===== src/rtl/mestre_end_i2c.sv =====
// I2C master address transmitter: START, 7-bit address + R/W, ACK sample, STOP.
// SCL is derived from clk by a quarter-period counter; all bus outputs are registered.
module mestre_end_i2c #(
   parameter int unsigned DIV = 4
) (
   input  logic       clk,
   input  logic       reset,
   input  logic       iniciar,
   input  logic [6:0] endereco,
   input  logic       leitura,
   input  logic       sda_in,
   output logic       scl,
   output logic       sda_out,
   output logic       sda_oe,
   output logic       ocupado,
   output logic       concluido,
   output logic       ack_ok
);

   localparam int unsigned CNT_W = (DIV > 1) ? $clog2(DIV) : 1;
   localparam int unsigned QTR_W = 2;
   localparam int unsigned BIT_W = 3;
   localparam int unsigned SR_W  = 8;

   typedef enum logic [2:0] {
      ST_IDLE,
      ST_START,
      ST_BIT,
      ST_ACK,
      ST_STOP,
      ST_DONE
   } state_t;

   state_t             state_q, state_d;
   logic [CNT_W-1:0]   cnt_q, cnt_d;
   logic [QTR_W-1:0]   qtr_q, qtr_d;
   logic [BIT_W-1:0]   bit_q, bit_d;
   logic [SR_W-1:0]    sreg_q, sreg_d;
   logic               ocupado_q, ocupado_d;
   logic               concluido_q, concluido_d;
   logic               ack_ok_q, ack_ok_d;
   logic               scl_q, scl_d;
   logic               sda_q, sda_d;
   logic               oe_q, oe_d;
   logic               qtr_end;
   logic               timed;

   assign qtr_end = (cnt_q == CNT_W'(DIV - 1));
   assign timed   = (state_q == ST_START) || (state_q == ST_BIT) ||
                    (state_q == ST_ACK)   || (state_q == ST_STOP);

   // State, counters and registered outputs; reset leaves the bus idle immediately.
   always_ff @(posedge clk or negedge reset) begin
      if (!reset) begin
         state_q     <= ST_IDLE;
         cnt_q       <= '0;
         qtr_q       <= '0;
         bit_q       <= '0;
         sreg_q      <= '0;
         ocupado_q   <= 1'b0;
         concluido_q <= 1'b0;
         ack_ok_q    <= 1'b0;
         scl_q       <= 1'b1;
         sda_q       <= 1'b1;
         oe_q        <= 1'b1;
      end else begin
         state_q     <= state_d;
         cnt_q       <= cnt_d;
         qtr_q       <= qtr_d;
         bit_q       <= bit_d;
         sreg_q      <= sreg_d;
         ocupado_q   <= ocupado_d;
         concluido_q <= concluido_d;
         ack_ok_q    <= ack_ok_d;
         scl_q       <= scl_d;
         sda_q       <= sda_d;
         oe_q        <= oe_d;
      end
   end

   // Next-state: quarter timing, phase sequencing, shift register and status flags.
   always_comb begin
      state_d     = state_q;
      cnt_d       = cnt_q;
      qtr_d       = qtr_q;
      bit_d       = bit_q;
      sreg_d      = sreg_q;
      ocupado_d   = ocupado_q;
      concluido_d = 1'b0;
      ack_ok_d    = ack_ok_q;

      if (timed) begin
         cnt_d = qtr_end ? '0 : cnt_q + CNT_W'(1);
         if (qtr_end) begin
            qtr_d = qtr_q + QTR_W'(1);
         end
      end

      case (state_q)
         ST_IDLE: begin
            if (iniciar) begin
               state_d   = ST_START;
               cnt_d     = '0;
               qtr_d     = '0;
               bit_d     = '0;
               sreg_d    = {endereco, leitura};
               ocupado_d = 1'b1;
               ack_ok_d  = 1'b0;
            end
         end
         ST_START: begin
            if (qtr_end && (qtr_q == QTR_W'(1))) begin
               state_d = ST_BIT;
               qtr_d   = '0;
            end
         end
         ST_BIT: begin
            if (qtr_end && (qtr_q == QTR_W'(3))) begin
               sreg_d = {sreg_q[SR_W-2:0], 1'b0};
               if (bit_q == BIT_W'(7)) begin
                  state_d = ST_ACK;
               end else begin
                  bit_d = bit_q + BIT_W'(1);
               end
            end
         end
         ST_ACK: begin
            // Sample the slave response in the middle of the SCL-high half.
            if (qtr_end && (qtr_q == QTR_W'(2))) begin
               ack_ok_d = ~sda_in;
            end
            if (qtr_end && (qtr_q == QTR_W'(3))) begin
               state_d = ST_STOP;
            end
         end
         ST_STOP: begin
            if (qtr_end && (qtr_q == QTR_W'(3))) begin
               state_d     = ST_DONE;
               ocupado_d   = 1'b0;
               concluido_d = 1'b1;
            end
         end
         ST_DONE: begin
            state_d = ST_IDLE;
         end
         default: begin
            state_d = ST_IDLE;
         end
      endcase
   end

   // Bus levels decoded from the upcoming state/quarter so they register alongside it.
   always_comb begin
      scl_d = 1'b1;
      sda_d = 1'b1;
      oe_d  = 1'b1;
      case (state_d)
         ST_START: begin
            sda_d = 1'b0;
         end
         ST_BIT: begin
            scl_d = qtr_d[1];
            sda_d = sreg_d[SR_W-1];
         end
         ST_ACK: begin
            scl_d = qtr_d[1];
            oe_d  = 1'b0;
         end
         ST_STOP: begin
            scl_d = qtr_d[1];
            sda_d = (qtr_d == QTR_W'(3));
         end
         default: begin
            scl_d = 1'b1;
            sda_d = 1'b1;
            oe_d  = 1'b1;
         end
      endcase
   end

   assign scl       = scl_q;
   assign sda_out   = sda_q;
   assign sda_oe    = oe_q;
   assign ocupado   = ocupado_q;
   assign concluido = concluido_q;
   assign ack_ok    = ack_ok_q;

endmodule


===== config.mk =====
export PLATFORM = ihp-sg13g2
export DESIGN_NAME = mestre_end_i2c
export DESIGN_NICKNAME = d
export VERILOG_FILES = /design/src/rtl/mestre_end_i2c.sv
export SDC_FILE = /design/constraint.sdc
export NUM_CORES = 1
export LEC_CHECK = 0
export BUFFER_PORTS_ARGS = -buffer_cell sg13g2_buf_2
export CORE_MARGIN = 30
export CORE_UTILIZATION = 61
export DETAILED_ROUTE_END_ITERATION = 6
export PLACE_DENSITY = 0.94
export SYNTH_ARGS = -nofsm -noshare
export SYNTH_HDL_FRONTEND = slang
export SYNTH_SLANG_ARGS = --single-unit

===== constraint.sdc =====
create_clock -name clk -period 2.2 [get_ports clk]
set_input_delay 0.11 -clock clk [delete_from_list [all_inputs] [get_ports clk]]
set_output_delay 0.11 -clock clk [all_outputs]
set_load 0.01 [all_outputs]

==> results of run 1 <==
-- cells in the mapped netlist --
cell      number
dfrbpq_1      24
inv_1         18
a21oi_1       13
o21ai_1       13
nor2_1        10
nand2_1        9
a22oi_1        7
nand2b_1       6
buf_2          5
nand3_1        5
nand4_1        5
nor2b_1        5
and2_1         4
mux2_1         4
nand3b_1       4
a221oi_1       3
nor3_1         3
and4_1         2
buf_1          2
buf_8          2
nor4_1         2
a21o_1         1
and3_1         1
nor2_2         1
nor3_2         1
or2_1          1
or2_2          1
or3_1          1
xnor2_1        1
-- state kept, by name (all words and copies together), names as in the netlist --
register	cells
ack_ok	1
bit_q	3
cnt_q	2
concluido	1
ocupado	1
qtr_q	2
scl	1
sda_oe	1
sda_out	1
sreg_q	8
state_q	3
-- metrics by stage --
stage / cells / area [um2]
2_1_floorplan: 154 / 2410
3_3_place_gp: 174 / 2550
3_5_place_dp: 174 / 2550
4_1_cts: 179 / 2590
5_1_grt: 179 / 2590
6_report: 179 / 2590
-- worst max-delay path by stage --
| stage | endpoint | slack, ps | cells past startpoint |
|---|---|---|---|
| after floorplan | bit_q[1] | 1180 | 7 |
| after global placement | bit_q[0] | 970 | 5 |
| after detailed placement | sda_out | 930 | 7 |
| after CTS | scl | 910 | 4 |
| after global routing | sda_out | 770 | 7 |
| final | sda_out | 880 | 7 |
-- cell type report --
cell class / instances / area [um2]
inverter: 18 / 98.0
clock buffer: 5 / 45.4
fill: 174 / 1180
timing repair buffer: 29 / 241
sequential: 24 / 1180
multi-input combinational: 103 / 1030
-- logic make-up (layout without fill, tap and decap cells) --
kind of cell | after synthesis | in the layout | share of synthesized area
AOI/OAI and AO/OA | 37 | 37 | 0.153
muxes | 4 | 4 | 0.0301
DFF | 24 | 24 | 0.488
xor gates and xnor gates | 1 | 1 | 0.00602
and+or+nand+nor | 61 | 61 | 0.239
buffers and inverters | 27 | 52 | 0.0850
-- power groups by stage --
stage	registers (mW)	clock network, mW	logic, mW
2_1_floorplan	0.866	0	0.424
3_3_place_gp	0.888	0	0.476
3_5_place_dp	0.896	0	0.501
4_1_cts	0.885	0.131	0.503
5_1_grt	0.896	0.146	0.569
6_report	0.886	0.126	0.509
-- per-layer routing --
metal	part of all wire	track usage	vias to the layer above	wire, um
Metal5	0	0	-	0
Metal3	0.43	0.0582	58	1790
Metal4	0.062	0	0	259
Metal2	0.51	0.100	495	2160
Metal1	-	-	599	-
-- critical path, stage by stage, from the launching register on --
cell and delay [ps]:
dfrbpq_1 240, buf_1 180, buf_1 180, or3_1 160, nand2_1 60, a221oi_1 190, o21ai_1 100, a22oi_1 90
==> metrics.md, run 1 <==
| Metric | Value |
|---|---|
| # H-tree levels | 2 |
| Kind of critical path | flop to flop |
| # DRC | 0 |
| Worst Hold Path Cells | 3 |
| Clk buf depth | 2 |
| Period utilization | 0.598 |
| Vias in the first global route | 1,112 |
| Post-CTS Setup Inserts | 0 |
| Endpoint, Worst Hold | sreg_q[0] |
| Sw frac | 0.297 |
| Most common library cell in the layout ignoring fill and taps | dfrbpq_1 |
| Rows | 16 |
| Syn_area_per_cell | 15.7 um2 |
| Worst EP required | 2270 ps |
| Total power | 1.52 mW |
| Maximum vdd drop | 7.55 mV |
| CTS tree | done |
| Beginning of the worst hold path | leitura |
| Drt via density | 6.44 |
| Mapped Cells | 154 |
| Max-fanout violation count | 0 |
| Reg power frac | 0.583 |
| Initial Utilization | 0.639 |
| Clock network fraction of total power | 0.083 |
| Final hold violations | 0 |
| Cell Pwr Density | 587 nW/um2 |
| Clock transition at path regs | 60 ps |
| Cell-internal power | 1.07 mW |
| Num CTS Buffers | 5 |
| Grt total ovfl | 0 |
| Synth area leader | dfrbpq_1 |
| Nets | 193 |
| Most frequent cells in the layout | dfrbpq_1, buf_2, inv_1 |
| Resized Gates After CTS | 0 |
| Clock skew | 6.01 ps |
| Hold Slack | 79.8 ps |
| Largest net degree at the start of global routing | 9 |
| Synthesized flop and latch total | 24 |
| Via count | 1,152 |
| Worst setup margin | 883 ps |
| Setup crit start kind | flop |
| Clk Latency, worst-skew pair | 190 ps |
| Critical Path Source | state_q[2] |
| Final wirelength | 4.20 mm |
| Die Y | 123 um |
| Post-Syn Area | 2410 um2 |
| Drt wl/cell | 23.5 um |
| Core area | 3770 um2 |
| Worst-margin pin slew | 386 ps |
| # hold bufs at CTS | 0 |
| Die area | 15,100 um2 |
| Post-synthesis net count | 166 |
| Reg-to-reg setup timing slack | 880 ps |
| Synth top area share | 0.488 |
| Syn. warnings | 1 |
| First-pass DRT Iterations | 4 |
| Setup TNS | 0 ps |
| Hold Path Class | input port to flop |
| Cell variety after synth | 29 |
| Die Wd | 123 um |
| Min cycle time layout | 1320 ps |
| Final HPWL DP | 3.40 mm |
| Ant diodes | 0 |
| Post-place setup slack | 930 ps |
| Largest cells by area after synthesis | dfrbpq_1, a21oi_1, o21ai_1 |
| CP endpoint kind | flop |
| Fmax | 0.760 GHz |
| Relative slew slack | 0.846 |
| Tap cell count | 0 |
| Worst R2R Start | state_q[2] |
| Unrepaired setup endpoints after global routing | no |
| Setup Viol. Count Final | 0 |
| Max Cap Viol | 0 |
| Root buffer selected by CTS | buf_2 |
| Net Switching | 451 uW |
| Slew Limit Fails | 0 |
| Sequential element share of the synthesized area | 0.488 |
| Reg-to-reg critical path endpoint | sda_out |
| Status | finished clean |
| Arrival time worst endpoint | 1390 ps |
| Gpl congestion | 0.495 |
| First-pass GRT wire length | 6.69 mm |
| Ratio of cells with drive above 1 in the final layout | 0.140 |
| Gr usage total | 0.0384 |
| Layout area overhead | 7.45% |
| Clk sinks | 24 |
| Combinational fraction of design power | 0.334 |
| Antenna-violating nets left | 0 |
| Pleak | 87.2 nW |
| Port Buf Inserts | 17 |
| Initial antenna violation count | 0 |
| CP max FO | 8 |
| Initial DRC count | 117 |
| IO Count | 18 |
| Final Core Density | 0.687 |
| Worst Reg2Reg Path Length in Cells | 7 |
(Power assumes the default switching activity.)
==> inputs of run 2 (changes only) <==
ABC_AREA = 1   (was default)
CORE_UTILIZATION = 56   (was 61)
PLACE_DENSITY = 0.89   (was 0.94)
clock period = 1.3 ns   (was 2.2 ns; I/O delays follow)
==> run 2 against run 1 <==
Effect of this change: count of clock-buffer cells in the layout did not move; sequential share of layout area rose by 2.9 points; first-iteration DRC count down 53%; routed wire length down 4.4%; total power decreased by 21%; non-clock buffer count fell by 6; global-route usage fell by 0.14 points; maximum frequency rose by 15%; die area did not move; synthesized area is 8.2% lower; sequential power up 7.7%; register-to-register slack lost 720 ps; highest routed layer unchanged.
==> metrics.md, run 2 <==
| Metric | Value |
|---|---|
| CP max FO | 7 |
| Post-Syn Area | 2210 um2 |
| Final hold violations | 0 |
| Kind of critical path | flop to flop |
| Hold Path Class | input port to flop |
| Fmax | 0.877 GHz |
| Core area | 3770 um2 |
| Die Wd | 123 um |
| Largest net degree at the start of global routing | 9 |
| Worst Reg2Reg Path Length in Cells | 8 |
| Arrival time worst endpoint | 1240 ps |
| # DRC | 0 |
| Root buffer selected by CTS | buf_2 |
| Net Switching | 157 uW |
| Synthesized flop and latch total | 24 |
| First-pass GRT wire length | 6.13 mm |
| Setup crit start kind | flop |
| Grt total ovfl | 0 |
| Synth area leader | dfrbpq_1 |
| Most common library cell in the layout ignoring fill and taps | nand2_1 |
| Period utilization | 0.877 |
| Setup Viol. Count Final | 0 |
| Die area | 15,100 um2 |
| Largest regs | sreg_q x8, bit_q x3, state_q x3 |
| Port Buf Inserts | 17 |
| Mapped Cells | 149 |
| Final HPWL DP | 3.31 mm |
| Gpl congestion | 0.477 |
| # H-tree levels | 2 |
| Clk buf depth | 2 |
| Max reg flops | 8 |
| Combinational fraction of design power | 0.019 |
| # hold bufs at CTS | 0 |
| Worst Hold Path Cells | 3 |
| Clk Latency, worst-skew pair | 200 ps |
| Initial DRC count | 55 |
| Clk sinks | 24 |
| Cell variety after synth | 21 |
| Layout area overhead | 9.92% |
| Gr usage total | 0.0370 |
| Syn. warnings | 1 |
| Rows | 16 |
| Unrepaired setup endpoints after global routing | no |
| Most common library cells after synthesis | nand2_1, dfrbpq_1, inv_1, nor2_1, nand3_1 |
| Most frequent cells in the layout | nand2_1, dfrbpq_1, buf_2 |
| Ratio of cells with drive above 1 in the final layout | 0.223 |
| Post-synthesis net count | 161 |
| Largest family of logic cells by synthesized area | simple AND/OR/NAND/NOR gates |
| Worst-margin pin slew | 232 ps |
| Clock network fraction of total power | 0.185 |
| Hold Slack | 39.1 ps |
| Synth top area share | 0.531 |
| Clock skew | 5.75 ps |
| Vias in the first global route | 957 |
| Sw frac | 0.131 |
| Slew Limit Fails | 0 |
| Max Cap Viol | 0 |
| Die Y | 123 um |
| Setup TNS | 0 ps |
| Fillers | 194 |
| Top_reg_cell synth | dfrbpq_1 |
| Cell-internal power | 1.04 mW |
| Post-synthesis mux area share | 0 |
| First-pass DRT Iterations | 4 |
| Post-synthesis compound-gate area fraction | 0.0843 |
| Min cycle time layout | 1140 ps |
| Maximum vdd drop | 8.40 mV |
| Sequential element share of the synthesized area | 0.531 |
| Xor-xnor portion of the synthesized cell area | 0 |
| Post-CTS Setup Inserts | 0 |
| Final wirelength | 4.02 mm |
| Drt via density | 5.87 |
| CTS tree | done |
| Clock transition at path regs | 70 ps |
| Resized Gates After CTS | 0 |
| Syn_area_per_cell | 14.9 um2 |
| Nets | 189 |
| IO Count | 18 |
| Top reg by flops | sreg_q |
| Initial antenna violation count | 0 |
| Via count | 1,027 |
| Initial Utilization | 0.587 |
| Status | finished clean |
| Pleak | 96.4 nW |
| CP endpoint kind | flop |
| Max-fanout violation count | 0 |
| Drt wl/cell | 22.9 um |
| Ant diodes | 0 |
| Relative slew slack | 0.908 |
| Simple-gate share of the synthesized area | 0.324 |
| Largest cells by area after synthesis | dfrbpq_1, nand2_1, inv_1 |
| Cell Pwr Density | 493 nW/um2 |
| Top-count cell post-synth | nand2_1 |
| Tap cell count | 0 |
| Num CTS Buffers | 5 |
| Antenna-violating nets left | 0 |
| Reg power frac | 0.796 |
| Worst EP required | 1400 ps |
[run 2: cell types whose count changed in the layout (fill, tap and decap cells not counted), moves of 5 or more]
cell	previous run	this run
a21oi_1	13	6
o21ai_1	13	6
nand2_2	0	8
nand2_1	9	37
nand4_1	5	0
buf_1	12	6
[run 2: cells by family after synthesis]
logic type,after synthesis
flops,24
buf+inv,22
compound gates,19
simple gates,84
[run 2: stage by stage]
stage | worst slack [ps] | utilization | total power [mW] | instances | area, um2
finish | 160 | 0.645 | 1.20 | 175 | 2430
global route | 37.7 | 0.645 | 1.23 | 175 | 2430
CTS | 149 | 0.645 | 1.20 | 175 | 2430
detailed placement | 160 | 0.633 | 0.995 | 170 | 2390
global placement | 250 | 0.633 | 0.995 | 170 | 2390
floorplan | 356 | - | 0.973 | 149 | 2210
[run 2: path summary, 6_finish.rpt]
kind	startpoint	to	slack (ps)
max	state_q[1]	sda_out	160
min	leitura	sreg_q[0]	40
max reg2reg	state_q[1]	sda_out	160
min reg2reg	bit_q[1]	bit_q[1]	300
max in group asynchronous	reset	sreg_q[5]	920
min in group asynchronous	reset	sda_out	80
[run 2: area by class of cell]
| cell class | instances | area (um2) | area share |
|---|---|---|---|
| Clock buffer | 5 | 45.4 | 0.0186 |
| Multi-Input combinational cell | 103 | 904 | 0.371 |
| Inverter | 20 | 111 | 0.0455 |
| Sequential cell | 24 | 1180 | 0.483 |
| Timing Repair Buffer | 23 | 198 | 0.0813 |
[run 2: routing by layer]
metal,wire [um],up-vias,track usage,share of wire
Metal1,-,544,-,-
Metal2,2220,439,0.104,0.55
Metal3,1500,44,0.0494,0.37
Metal4,295,0,0.00149,0.073
Metal5,0,-,0,0
[run 2: worst max-delay path, cell delays in order (launching register included)]
cell and delay, ps:
dfrbpq_1 250, inv_1 90, nand3_1 70, inv_1 130, a21oi_1 130, nand3_1 140, nor2_1 90, nand2_1 60
nor2b_2 90
[run 2: power groups by stage]
stage | Sequential, mW | Clock, mW | Combinational (mW)
3_5_place_dp | 0.972 | 0 | 0.0234
3_3_place_gp | 0.972 | 0 | 0.0225
2_1_floorplan | 0.973 | 0 | 0.000824
4_1_cts | 0.954 | 0.223 | 0.0234
6_report | 0.954 | 0.222 | 0.0231
5_1_grt | 0.952 | 0.248 | 0.0249
==> inputs of run 3 (changes only) <==
CORE_AREA = 30 30 93 96   (was default)
CORE_MARGIN = default   (was 30)
CORE_UTILIZATION = default   (was 56)
CTS_BUF_LIST = sg13g2_buf_8   (was default)
DIE_AREA = 0 0 123 126   (was default)
PLACE_DENSITY = 0.9   (was 0.89)
RECOVER_POWER = 100   (was default)
==> run 3 against run 2 <==
Effect of this change: sequential power increased by 1%; critical path depth unchanged; worst hold slack improved by 63 ps; first-iteration DRC count increased by 29%; non-clock buffer count unchanged; sequential cell count unchanged; final area increased by 2.2%; maximum frequency decreased by 3.7%; combinational power decreased by 3%; critical path type unchanged; highest routed layer unchanged.
==> metrics.md, run 3 (synthesis gave the netlist of run 2 again) <==
| Metric | Value |
|---|---|
| Filler-free cell count of the finished design | 175 |
| Worst R2R Start | state_q[1] |
| Arrival time worst endpoint | 1210 ps |
| Critical Path Source | state_q[1] |
| Die area | 15,500 um2 |
| Initial antenna violation count | 0 |
| Die Wd | 123 um |
| Net Switching | 183 uW |
| Via count | 1,034 |
| CP max FO | 5 |
| Fmax | 0.844 GHz |
| Clock network fraction of total power | 0.315 |
| Reg-to-reg setup timing slack | 120 ps |
| Post-place setup slack | 194 ps |
| Initial Utilization | 0.552 |
| # H-tree levels | 2 |
| Hold Path Class | input port to flop |
| CP bufs+invs | 2 |
| Dpl cell area | 2390 um2 |
| Drt wl/cell | 21.6 um |
| Clock skew | 0.709 ps |
| Max reg flops | 8 |
| Total power | 1.44 mW |
| Worst Reg2Reg Path Length in Cells | 8 |
| Combinational fraction of design power | 0.015 |
| # hold bufs at CTS | 0 |
| Delay-heaviest family, CP | simple AND/OR/NAND/NOR gates |
| Grt total ovfl | 0 |
| Gr usage total | 0.0344 |
| First-pass GRT wire length | 5.93 mm |
| Nets | 189 |
| CP endpoint kind | flop |
| WP depth | 8 |
| Cell-internal power | 1.26 mW |
| Initial DRC count | 71 |
| Max-fanout violation count | 0 |
| Worst setup margin | 116 ps |
| Crit path cell chain | inv_1, nor2_1, nand2_1, inv_1, a21oi_1, nor2_1, nand2_1, nor2b_2 |
| Largest regs | sreg_q x8, bit_q x3, state_q x3 |
| Setup crit start kind | flop |
| Rows | 17 |
| Status | finished clean |
| Post-CTS Setup Inserts | 0 |
| Gpl congestion | 0.484 |
| Vias in the first global route | 974 |
| Period utilization | 0.911 |
| Tap cell count | 0 |
| Finished Cell Area | 2490 um2 |
| Clk Latency, worst-skew pair | 140 ps |
| Kind of critical path | flop to flop |
| Worst path max stage delay | 230 ps |
| Beginning of the worst hold path | leitura |
| # DRC | 0 |
| IO Count | 18 |
| Reg-to-reg critical path endpoint | sda_out |
| Drt via density | 5.91 |
| Root buffer selected by CTS | buf_8 |
| Ratio of cells with drive above 1 in the final layout | 0.171 |
| Die Y | 126 um |
| Fillers | 223 |
| Most common library cell in the layout ignoring fill and taps | nand2_1 |
| Clk sinks | 24 |
| Setup TNS | 0 ps |
| Core area | 4010 um2 |
| Reg power frac | 0.669 |
| Min cycle time layout | 1180 ps |
| Pleak | 107 nW |
| Crit path max-delay cell type | dfrbpq_1 |
| First-pass DRT Iterations | 4 |
| Cell Pwr Density | 579 nW/um2 |
| Worst EP required | 1330 ps |
| Unrepaired setup endpoints after global routing | no |
| Post-placement cell count | 170 |
| Worst setup path end | sda_out |
| Largest net degree at the start of global routing | 9 |
| Final hold violations | 0 |
| Max Cap Viol | 0 |
| Num CTS Buffers | 5 |
| Worst-margin pin slew | 230 ps |
| Slew Limit Fails | 0 |
| Top reg by flops | sreg_q |
| Relative slew slack | 0.908 |
| CTS tree | done |
| Clk buf depth | 2 |
| Sw frac | 0.127 |
| Most frequent cells in the layout | nand2_1, dfrbpq_1, inv_1 |
| Resized Gates After CTS | 0 |
| Antenna-violating nets left | 0 |
| Clock transition at path regs | 30 ps |
| Final HPWL DP | 3.03 mm |
| Layout area overhead | 12.3% |
| Ant diodes | 0 |
| Final wirelength | 3.78 mm |
| Setup Viol. Count Final | 0 |
| Maximum vdd drop | 5.23 mV |
| Port Buf Inserts | 17 |
run 3: cell types whose count changed in the layout (fill, tap and decap cells not counted):
| cell | previous run | this run |
|---|---|---|
| buf_1 | 6 | 13 |
| buf_8 | 0 | 5 |
| buf_2 | 22 | 10 |
| nor2_1 | 11 | 12 |
| nand2_1 | 37 | 38 |
| nor2_2 | 4 | 3 |
| nand2_2 | 8 | 7 |
run 3: per-stage QoR:
step | utilization | hold WS [ps]
2_1_floorplan | - | 162
3_3_place_gp | 0.595 | 244
3_5_place_dp | 0.595 | 249
4_1_cts | 0.625 | 96.8
5_1_grt | 0.620 | 117
6_report | 0.620 | 102
run 3: cell type report:
type                            instances  area [um2]  share of cell area
Clock buffer                            5         118              0.0474
Multi-Input combinational cell        103         896               0.361
Sequential cell                        24        1180               0.473
Inverter                               20         111              0.0445
Timing Repair Buffer                   23         185              0.0745
run 3: how the worst min path moves through the flow:
stage / depth (start not counted) / slack, ps / endpoint
after floorplan: 0 / 160 / ack_ok
after global placement: 3 / 240 / sreg_q[0]
after detailed placement: 3 / 250 / sreg_q[0]
after CTS: 3 / 100 / sreg_q[0]
after global routing: 3 / 120 / sreg_q[1]
final: 3 / 100 / sreg_q[0]
run 3: worst reg2reg max path: stages, from the launching register on:
cell	delay, ps
dfrbpq_1	230
inv_1	90
nor2_1	140
nand2_1	110
inv_1	80
a21oi_1	140
nor2_1	130
nand2_1	70
nor2b_2	80
run 3: layer usage:
metal	global-route usage	up-vias	wire length, um
Metal3	0.0425	28	1390
Metal2	0.103	459	2260
Metal1	-	547	-
Metal5	0	-	0
Metal4	0	0	129
run 3: power groups by stage:
stage | Combinational [mW] | Sequential [mW] | Clock (mW)
6_report | 0.0223 | 0.964 | 0.454
5_1_grt | 0.0247 | 0.964 | 0.479
4_1_cts | 0.0230 | 0.964 | 0.459
3_5_place_dp | 0.0230 | 0.972 | 0
3_3_place_gp | 0.0222 | 0.972 | 0
2_1_floorplan | 0.000824 | 0.973 | 0
